--- src/rtl/mem_stage.sv ---
// rtl/mem_stage.sv - RV32I memory-access stage: loads/stores over a valid/ready data-memory port
// Non-memory ops pass through in one cycle; memory ops stall the execute stage until the access completes.
module mem_stage #(
    parameter int TIMEOUT = 64,
    parameter int CNT_W   = 7
) (
    input  logic        clk,
    input  logic        rst_n,
    input  logic        ex_valid,
    output logic        ex_ready,
    input  logic        mem_read,
    input  logic        mem_write,
    input  logic [2:0]  funct3,
    input  logic [31:0] alu_result,
    input  logic [31:0] rs2_data,
    input  logic [4:0]  rd_addr,
    input  logic        reg_write_in,
    output logic        dmem_req_valid,
    input  logic        dmem_req_ready,
    output logic [31:0] dmem_addr,
    output logic        dmem_we,
    output logic [3:0]  dmem_wstrb,
    output logic [31:0] dmem_wdata,
    input  logic        dmem_rsp_valid,
    input  logic [31:0] dmem_rdata,
    output logic        wb_valid,
    output logic        wb_reg_write,
    output logic [4:0]  wb_rd_addr,
    output logic [31:0] wb_data,
    output logic        access_err
);

    typedef enum logic [1:0] {IDLE, REQ, WAIT_RSP} state_t;

    localparam bit               WDOG_EN   = (TIMEOUT > 0);
    localparam logic [CNT_W-1:0] WDOG_LAST = CNT_W'((TIMEOUT > 0) ? TIMEOUT - 1 : 0);

    state_t           state;
    logic [CNT_W-1:0] wdog;
    logic [2:0]       lat_funct3;
    logic [1:0]       lat_lane;
    logic             lat_load;
    logic             lat_reg_write;
    logic [4:0]       lat_rd;
    logic [31:0]      lat_addr;

    logic        is_mem;
    logic        illegal;
    logic [1:0]  lane;
    logic [3:0]  st_wstrb;
    logic [31:0] st_wdata;
    logic [31:0] rd_shift;
    logic [15:0] rd_half;
    logic [31:0] load_data;

    assign ex_ready = (state == IDLE);
    assign is_mem   = mem_read | mem_write;
    assign lane     = alu_result[1:0];

    always_comb begin
        illegal = 1'b0;
        if (mem_read && mem_write) begin
            illegal = 1'b1;
        end else if (mem_read) begin
            case (funct3)
                3'd0, 3'd4: illegal = 1'b0;
                3'd1, 3'd5: illegal = lane[0];
                3'd2:       illegal = (lane != 2'b00);
                default:    illegal = 1'b1;
            endcase
        end else if (mem_write) begin
            case (funct3)
                3'd0:    illegal = 1'b0;
                3'd1:    illegal = lane[0];
                3'd2:    illegal = (lane != 2'b00);
                default: illegal = 1'b1;
            endcase
        end
    end

    // Store data is replicated across all lanes so the strobe alone selects the bytes written.
    always_comb begin
        st_wstrb = 4'b1111;
        st_wdata = rs2_data;
        case (funct3[1:0])
            2'd0: begin
                st_wstrb = 4'b0001 << lane;
                st_wdata = {4{rs2_data[7:0]}};
            end
            2'd1: begin
                st_wstrb = lane[1] ? 4'b1100 : 4'b0011;
                st_wdata = {2{rs2_data[15:0]}};
            end
            default: begin
                st_wstrb = 4'b1111;
                st_wdata = rs2_data;
            end
        endcase
    end

    assign rd_shift = dmem_rdata >> {lat_lane, 3'b000};
    assign rd_half  = lat_lane[1] ? dmem_rdata[31:16] : dmem_rdata[15:0];

    always_comb begin
        load_data = dmem_rdata;
        case (lat_funct3)
            3'd0:    load_data = {{24{rd_shift[7]}}, rd_shift[7:0]};
            3'd4:    load_data = {24'd0, rd_shift[7:0]};
            3'd1:    load_data = {{16{rd_half[15]}}, rd_half};
            3'd5:    load_data = {16'd0, rd_half};
            default: load_data = dmem_rdata;
        endcase
    end

    always_ff @(posedge clk or negedge rst_n) begin
        if (!rst_n) begin
            state          <= IDLE;
            wdog           <= '0;
            lat_funct3     <= 3'd0;
            lat_lane       <= 2'd0;
            lat_load       <= 1'b0;
            lat_reg_write  <= 1'b0;
            lat_rd         <= 5'd0;
            lat_addr       <= 32'd0;
            dmem_req_valid <= 1'b0;
            dmem_addr      <= 32'd0;
            dmem_we        <= 1'b0;
            dmem_wstrb     <= 4'd0;
            dmem_wdata     <= 32'd0;
            wb_valid       <= 1'b0;
            wb_reg_write   <= 1'b0;
            wb_rd_addr     <= 5'd0;
            wb_data        <= 32'd0;
            access_err     <= 1'b0;
        end else begin
            wb_valid   <= 1'b0;
            access_err <= 1'b0;
            case (state)
                IDLE: begin
                    if (ex_valid) begin
                        if (!is_mem) begin
                            wb_valid     <= 1'b1;
                            wb_data      <= alu_result;
                            wb_reg_write <= reg_write_in;
                            wb_rd_addr   <= rd_addr;
                        end else if (illegal) begin
                            wb_valid     <= 1'b1;
                            access_err   <= 1'b1;
                            wb_data      <= alu_result;
                            wb_reg_write <= 1'b0;
                            wb_rd_addr   <= rd_addr;
                        end else begin
                            lat_funct3     <= funct3;
                            lat_lane       <= lane;
                            lat_load       <= mem_read;
                            lat_reg_write  <= reg_write_in;
                            lat_rd         <= rd_addr;
                            lat_addr       <= alu_result;
                            dmem_req_valid <= 1'b1;
                            dmem_addr      <= {alu_result[31:2], 2'b00};
                            dmem_we        <= mem_write;
                            dmem_wstrb     <= mem_write ? st_wstrb : 4'b0000;
                            dmem_wdata     <= mem_write ? st_wdata : 32'd0;
                            state          <= REQ;
                        end
                    end
                end
                REQ: begin
                    if (dmem_req_ready) begin
                        dmem_req_valid <= 1'b0;
                        wdog           <= '0;
                        state          <= WAIT_RSP;
                    end
                end
                WAIT_RSP: begin
                    if (dmem_rsp_valid) begin
                        wb_valid     <= 1'b1;
                        wb_reg_write <= lat_load & lat_reg_write;
                        wb_rd_addr   <= lat_rd;
                        wb_data      <= lat_load ? load_data : lat_addr;
                        state        <= IDLE;
                    end else if (WDOG_EN && (wdog == WDOG_LAST)) begin
                        // Abort reports the faulting address; a late response lands in IDLE and is dropped.
                        wb_valid     <= 1'b1;
                        access_err   <= 1'b1;
                        wb_reg_write <= 1'b0;
                        wb_rd_addr   <= lat_rd;
                        wb_data      <= lat_addr;
                        state        <= IDLE;
                    end else begin
                        wdog <= wdog + CNT_W'(1);
                    end
                end
                default: state <= IDLE;
            endcase
        end
    end

endmodule
--- config.mk ---
export PLATFORM = asap7
export DESIGN_NAME = mem_stage
export DESIGN_NICKNAME = d
export VERILOG_FILES = /design/src/rtl/mem_stage.sv
export SDC_FILE = /design/constraint.sdc
export NUM_CORES = 1
export LEC_CHECK = 0
export ABC_CLOCK_PERIOD_IN_PS = 363
export BUFFER_PORTS_ARGS = -buffer_cell BUFx4_ASAP7_75t_R
export CAP_MARGIN = 40
export CELL_PAD_IN_SITES_DETAIL_PLACEMENT = 0
export CELL_PAD_IN_SITES_GLOBAL_PLACEMENT = 2
export CORE_MARGIN = 1
export CORE_UTILIZATION = 33
export CORNER = BC
export CTS_BUF_LIST = BUFx8_ASAP7_75t_R
export DETAILED_ROUTE_END_ITERATION = 10
export PLACE_DENSITY = 0.81
export SLEW_MARGIN = 0
export SYNTH_ARGS = -nofsm -noshare
export SYNTH_HDL_FRONTEND = slang
export SYNTH_SLANG_ARGS = --single-unit
--- constraint.sdc ---
# times in ps, capacitances in fF
create_clock -name clk -period 363 [get_ports clk]
set_input_delay 36.3 -clock clk [delete_from_list [all_inputs] [get_ports clk]]
set_output_delay 36.3 -clock clk [all_outputs]
set_load 0.5 [all_outputs]
==> impl_metrics.yaml, run 1 <==
run_status:
  status: "completed"
placement:
  place_ws_ps: 80.5
  post_dp_cell_area_um2: 148
  port-buffer-count: 220
  dp_hpwl_um: 2480
  placed_cells: 1332
  place_congestion: 0.580
clock_tree:
  hold_buffer_count_at_cts: 0
  cts_made_buffers: 17
  cts_tree: "done"
  htreeDepth: 4
  post_cts_resize_count: 0
  clock_transition_at_path_regs_ps: 13
  cts_root_buf: "BUFx8"
  insertion_delay_to_the_later_sink_of_the_worst_skew_pair_ps: 49
  postCtsSetupRepairBufs: 0
  clock_path_buffers: 2
  cts.sink_count: 129
critical_path:
  critPathCaptureType: "register"
  critical_path_buf_inv_count: 2
  worstSetupStartpointType: "register"
  critical-path-max-stage-delay_ps: 67
  critical_path_class: "reg -> reg"
  max_stage_delay_cell_worst_path: "DFFASRHQNx1"
  worst_path_required_ps: 396
  crit_chain: "NAND2x2 -> OA22x2 -> BUFx6f -> INVx3 -> OA211x2 -> AOI21x1"
  critical-path-top-delay-family: "compound AO/OA/AOI/OAI gates"
  crit_arrival_ps: 303
  crit_fanout: 35
timing:
  fin_worst_hold_slack_ps: 6.68
  worstMarginPinSlew_ps: 144
  postLayoutSetupSlackWorst_ps: 92.5
  final_min_period_over_clock_period: 0.745
  totalNegativeSetupSlack_ps: 0
  max_freq_mhz: 3700
  fin_crit_ps: 271
  rsz_0062_raised_after_global_routing: "no"
  fin_worst_skew_ps: 3.56
  relSlewSlack: 0.551
  hold_viol: 0
  setup_viol: 0
  final_max_slew_viol_count: 0
routing:
  routed-via-count: 9551
  routed_wirelength_um: 3380
  drt_first_iter_violations: 241
  via_per_inst: 6.99
  firstDrtPassIters: 4
  avg_wl_per_cell_um: 2.47
  drc: 0
  postRouteAntennaNets: 0
power_and_ir_drop:
  clock_power_share: 0.195
  report.power.total_mw: 2.49
  power_switching_share: 0.351
  vdd.ir_drop.worst_v: 0.00406
  switch_pwr_mw: 0.875
  power.share.sequential: 0.351
  power_per_cell_area_mw_per_mm2: 16300
  combinationalPowerShare: 0.454
  cellInternalPower_mw: 1.62
  power.static_leakage_nw: 78.1
synth:
  synth.cells.most_frequent: "INVx1, AO21x1, DFFASRHQNx1"
  syn_area_per_cell_um2: 0.132
  top_cells_by_area_in_the_synthesized_netlist: "DFFASRHQNx1, AO21x1, AND2x2"
  synth.cell_area_um2: 123
  postSynthRegisterBits: 129
  synthCells: 932
  synth.most_common_cell: "INVx1"
  yosys_warnings: 1
  main_synth_ff_type: "DFFASRHQNx1"
  synth_top_area_share: 0.399
  synth.largest_area_cell: "DFFASRHQNx1"
  fraction_of_the_yosys_area_taken_by_sequential_cells: 0.399
  ys_types: 38
  async_set_or_reset_register_ratio_after_synthesis: 1.00
global_route:
  grt_max_degree: 92
  wire_length_of_the_first_global_routing_pass_um: 5060
  first_global_vias: 8764
  globalRoute.totalOverflow: 0
  overall_global_routing_usage: 0.0899
cells_and_area:
  areaGrowthSynthToFinish_pct: 24.3
  fraction_of_layout_cells_with_a_size_suffix_above_1: 0.407
  count_of_filler_cells_inserted_in_the_layout: 1946
  antenna-diode-count: 0
  nets: 1323
  fin_cells: 1366
  final_core_util: 0.414
  finish.instance_area_um2: 152
die:
  die_height_um: 21.3
  boundaryPins: 223
  die_area_um2: 453
  floorplan.initialDensity: 0.333
  floorplan.die.width_um: 21.3
  core-area_um2: 369
  placementRows: 71
run:
  maxCapViolations: 0
min_path:
  worstHoldPathType: "in -> async"
power groups by stage:
stage               registers, mW  clock network (mW)  logic [mW]
detailed placement          0.887                   0        1.13
finish                      0.875               0.486        1.13
global route                0.886               0.511        1.19
CTS                         0.876               0.494        1.14
floorplan                   0.853                   0       0.803
global placement            0.887                   0        1.13
cells in the final DEF, fill, tap and decap left out, drive strengths merged:
| cell type | count |
|---|---|
| OAI21 | 9 |
| INV | 164 |
| AO222 | 5 |
| AND4 | 10 |
| AO211 | 8 |
| OA211 | 35 |
| AND3 | 28 |
| AO221 | 26 |
| CKINVDC | 1 |
| OA22 | 1 |
| AND2 | 97 |
| OA21 | 55 |
| AOI211 | 1 |
| DFFASRHQN | 129 |
| OR5 | 1 |
| AO22 | 3 |
| OA31 | 7 |
| NOR2 | 12 |
| BUF | 251 |
| AO21 | 137 |
| AOI221 | 1 |
| TIEHI | 129 |
| AOI21 | 39 |
| XOR2 | 1 |
| TIELO | 2 |
| OR2 | 10 |
| NAND2 | 21 |
| AO32 | 1 |
| NAND3 | 1 |
| AOI22 | 17 |
| OR4 | 1 |
| OR3 | 11 |
| AO31 | 10 |
path summary, 6_finish.rpt:
check	start	end	slack, ps	depth (start not counted)
setup / recovery	state[0]	wb_rd_addr[2]	92	6
hold / removal	rst_n	lat_addr[24]	7	2
setup reg to reg	state[0]	wb_rd_addr[2]	92	6
hold reg to reg	wb_data[30]	wb_data[30]	39	1
max in group asynchronous	rst_n	lat_addr[6]	212	4
min in group clk	rs2_data[2]	dmem_wdata[2]	7	3
registers in the layout (all words and copies together) (netlist names), 2 cells and up:
| register | count |
|---|---|
| dmem_wdata | 32 |
| wb_data | 32 |
| lat_addr | 30 |
| wdog | 7 |
| lat_rd | 5 |
| wb_rd_addr | 5 |
| dmem_wstrb | 4 |
| lat_funct3 | 3 |
| state | 2 |
routing by layer:
metal	track usage	wire length [um]
M3	0.170	1570
M2	0.206	1320
M4	0.0405	368
M7	0	4
M5	0.0260	111
M6	0	0
layout make-up:
class                           count  area [um^2]  area share
Timing Repair Buffer              234         24.1       0.158
Clock buffer                       17         2.97      0.0195
Multi-Input combinational cell    548         58.5       0.383
Inverter                          150         6.60      0.0433
Clock inverter                     15         1.53      0.0100
Tap cell                          142         4.14      0.0272
Tie cell                          131         5.73      0.0376
Sequential cell                   129         48.9       0.321
kinds of logic (layout without fill, tap and decap cells):
kind of cell	Yosys count	after routing	synth area share
AOI/OAI and AO/OA	355	355	0.336
other	2	131	0.000713
and+or+nand+nor	192	192	0.139
xor gates and xnor gates	1	1	0.00131
DFF	129	129	0.399
buffers and inverters	253	416	0.124
Power figures use the tool's default switching activity.
==> inputs of run 2 (changes only) <==
--- a/config.mk
+++ b/config.mk
@@ -5,7 +5,7 @@
 export SDC_FILE = /design/constraint.sdc
 export NUM_CORES = 1
 export LEC_CHECK = 0
-export ABC_CLOCK_PERIOD_IN_PS = 363
+export ABC_CLOCK_PERIOD_IN_PS = 240
 export BUFFER_PORTS_ARGS = -buffer_cell BUFx4_ASAP7_75t_R
 export CAP_MARGIN = 40
 export CELL_PAD_IN_SITES_DETAIL_PLACEMENT = 0
@@ -15,7 +15,7 @@
 export CORNER = BC
 export CTS_BUF_LIST = BUFx8_ASAP7_75t_R
 export DETAILED_ROUTE_END_ITERATION = 10
-export PLACE_DENSITY = 0.81
+export PLACE_DENSITY = 0.84
 export SLEW_MARGIN = 0
 export SYNTH_ARGS = -nofsm -noshare
 export SYNTH_HDL_FRONTEND = slang
==> constraint.sdc (replaced) <==
# times in ps, capacitances in fF
create_clock -name clk -period 240 [get_ports clk]
set_input_delay 24 -clock clk [delete_from_list [all_inputs] [get_ports clk]]
set_output_delay 24 -clock clk [all_outputs]
set_load 0.5 [all_outputs]
==> impl_metrics.yaml, run 2 (synthesis gave the netlist of run 1 again) <==
run_status:
  status: "completed"
routing:
  via_per_inst: 6.83
  firstDrtPassIters: 4
  postRouteAntennaNets: 0
  wl_m4_um: 328
  m3WireLength_um: 1590
  drc: 0
  routed_wirelength_um: 3360
  wirelength_m2_um: 1320
  routed-via-count: 9687
  drt_first_iter_violations: 271
  avg_wl_per_cell_um: 2.37
timing:
  final_max_slew_viol_count: 0
  hold_viol: 0
  final_min_period_over_clock_period: 0.963
  setup_viol: 0
  worstMarginPinSlew_ps: 107
  relSlewSlack: 0.665
  fin_crit_ps: 231
  totalNegativeSetupSlack_ps: 0
  fin_worst_skew_ps: 4.30
  rsz_0062_raised_after_global_routing: "no"
  max_freq_mhz: 4320
critical_path:
  crit_arrival_ps: 271
  worst-path-stages: 6
  worst_path_required_ps: 280
  max_stage_delay_cell_worst_path: "DFFASRHQNx1"
  critPathCaptureType: "register"
  critical_path_buf_inv_count: 1
  critical-path-max-stage-delay_ps: 48
  critical_path_class: "reg -> reg"
  crit_chain: "OR5x1 -> OA31x2 -> OA22x2 -> BUFx6f -> AOI21x1 -> AOI22x1"
  crit_fanout: 28
  worstSetupStartpointType: "register"
  worst-r2r-cell-count: 6
  critical-path-top-delay-family: "compound AO/OA/AOI/OAI gates"
cells_and_area:
  multi_input_comb_area_um2: 58.5
  registers_with_the_most_flip_flops: "dmem_wdata (32), wb_data (32), lat_addr (30)"
  fraction_of_layout_cells_with_a_size_suffix_above_1: 0.427
  count_of_filler_cells_inserted_in_the_layout: 1999
  layout.cells.most_common: "BUFx4"
  fin_cells: 1418
  antenna-diode-count: 0
  seq_area_um2: 48.9
  nets: 1376
  areaGrowthSynthToFinish_pct: 27.5
  final_core_util: 0.424
  mostFrequentLayoutCells: "BUFx4, INVx1, AO21x1, DFFASRHQNx1, TIEHIx1"
die:
  boundaryPins: 223
  floorplan.initialDensity: 0.333
  die_height_um: 21.3
  die_area_um2: 453
  placementRows: 71
  core-area_um2: 369
  floorplan.die.width_um: 21.3
power_and_ir_drop:
  power_switching_share: 0.336
  report.power.total_mw: 3.79
  combinationalPowerShare: 0.471
  clock_power_share: 0.185
  power.static_leakage_nw: 81.3
  switch_pwr_mw: 1.27
  power.share.sequential: 0.344
  cellInternalPower_mw: 2.52
  power_per_cell_area_mw_per_mm2: 24300
  vdd.ir_drop.worst_v: 0.00643
run:
  maxCapViolations: 0
clock_tree:
  post_cts_resize_count: 0
  cts_tree: "done"
  insertion_delay_to_the_later_sink_of_the_worst_skew_pair_ps: 50
  clock_transition_at_path_regs_ps: 12
  postCtsSetupRepairBufs: 0
  cts_root_buf: "BUFx8"
  htreeDepth: 4
  cts.sink_count: 129
  clock_path_buffers: 2
  cts_made_buffers: 17
global_route:
  overall_global_routing_usage: 0.0890
  wire_length_of_the_first_global_routing_pass_um: 5020
  first_global_vias: 8965
  globalRoute.totalOverflow: 0
  grt_max_degree: 48
min_path:
  worstHoldPathType: "in -> reg"
  worst_hold_path.num_cells: 3
placement:
  dp_hpwl_um: 2560
  place_congestion: 0.570
  port-buffer-count: 220
  placed_cells: 1353
-- run 2: layout make-up --
type,instances,area share
multi-input cells,548,0.374
clock inverters,11,0.00382
repair buffers,287,0.182
flip-flops and latches,129,0.313
tie cells,131,0.0367
inverters,150,0.0422
well taps,142,0.0265
clock buffers,20,0.0224
-- run 2: worst reg2reg max path, stage by stage, from the launching register on --
cell and delay (ps):
DFFASRHQNx1 48, OR5x1 44, OA31x2 25, OA22x2 27, BUFx6f 22, AOI21x1 44, AOI22x1 13
-- run 2: through the flow --
step / setup slack (ps) / cell area [um^2] / hold slack, ps
CTS: 15.1 / 156 / 1.36
detailed placement: 18.1 / 150 / 38.9
floorplan: 30.0 / 128 / 7.10
finish: 8.77 / 156 / 5.24
global route: 2.30 / 156 / 2.75
global placement: 21.6 / 150 / 38.4
-- run 2: power by group through the flow --
stage               clock network, mW  registers, mW  logic [mW]
finish                          0.702           1.31        1.79
global route                    0.736           1.32        1.88
CTS                             0.713           1.31        1.80
detailed placement                  0           1.32        1.78
global placement                    0           1.32        1.78
floorplan                           0           1.29        1.21
-- run 2: routing by layer --
| layer | global-route usage | vias up | share of wire |
|---|---|---|---|
| M1 | - | 3657 | - |
| M2 | 0.200 | 5377 | 0.39 |
| M3 | 0.172 | 536 | 0.47 |
| M4 | 0.0378 | 113 | 0.098 |
| M5 | 0.0273 | 4 | 0.035 |
| M6 | 0 | 0 | 0 |
| M7 | 0 | - | 0 |
-- run 2: path summary, 6_finish.rpt --
check	from	endpoint	slack, ps
min reg2reg	dmem_req_valid	dmem_req_valid	39
max reg2reg	wdog[3]	wb_data[22]	9
min	alu_result[5]	lat_addr[5]	5
max	wdog[3]	wb_data[22]	9
min in group asynchronous	rst_n	wb_data[22]	9
max in group asynchronous	rst_n	wb_data[17]	155
-- run 2: what timing repair did --
action / in CTS / in global routing
endpoints found under the setup margin: 0 / 0
hold buffers: 34 / 0
endpoints found under the hold margin: 68 / 0
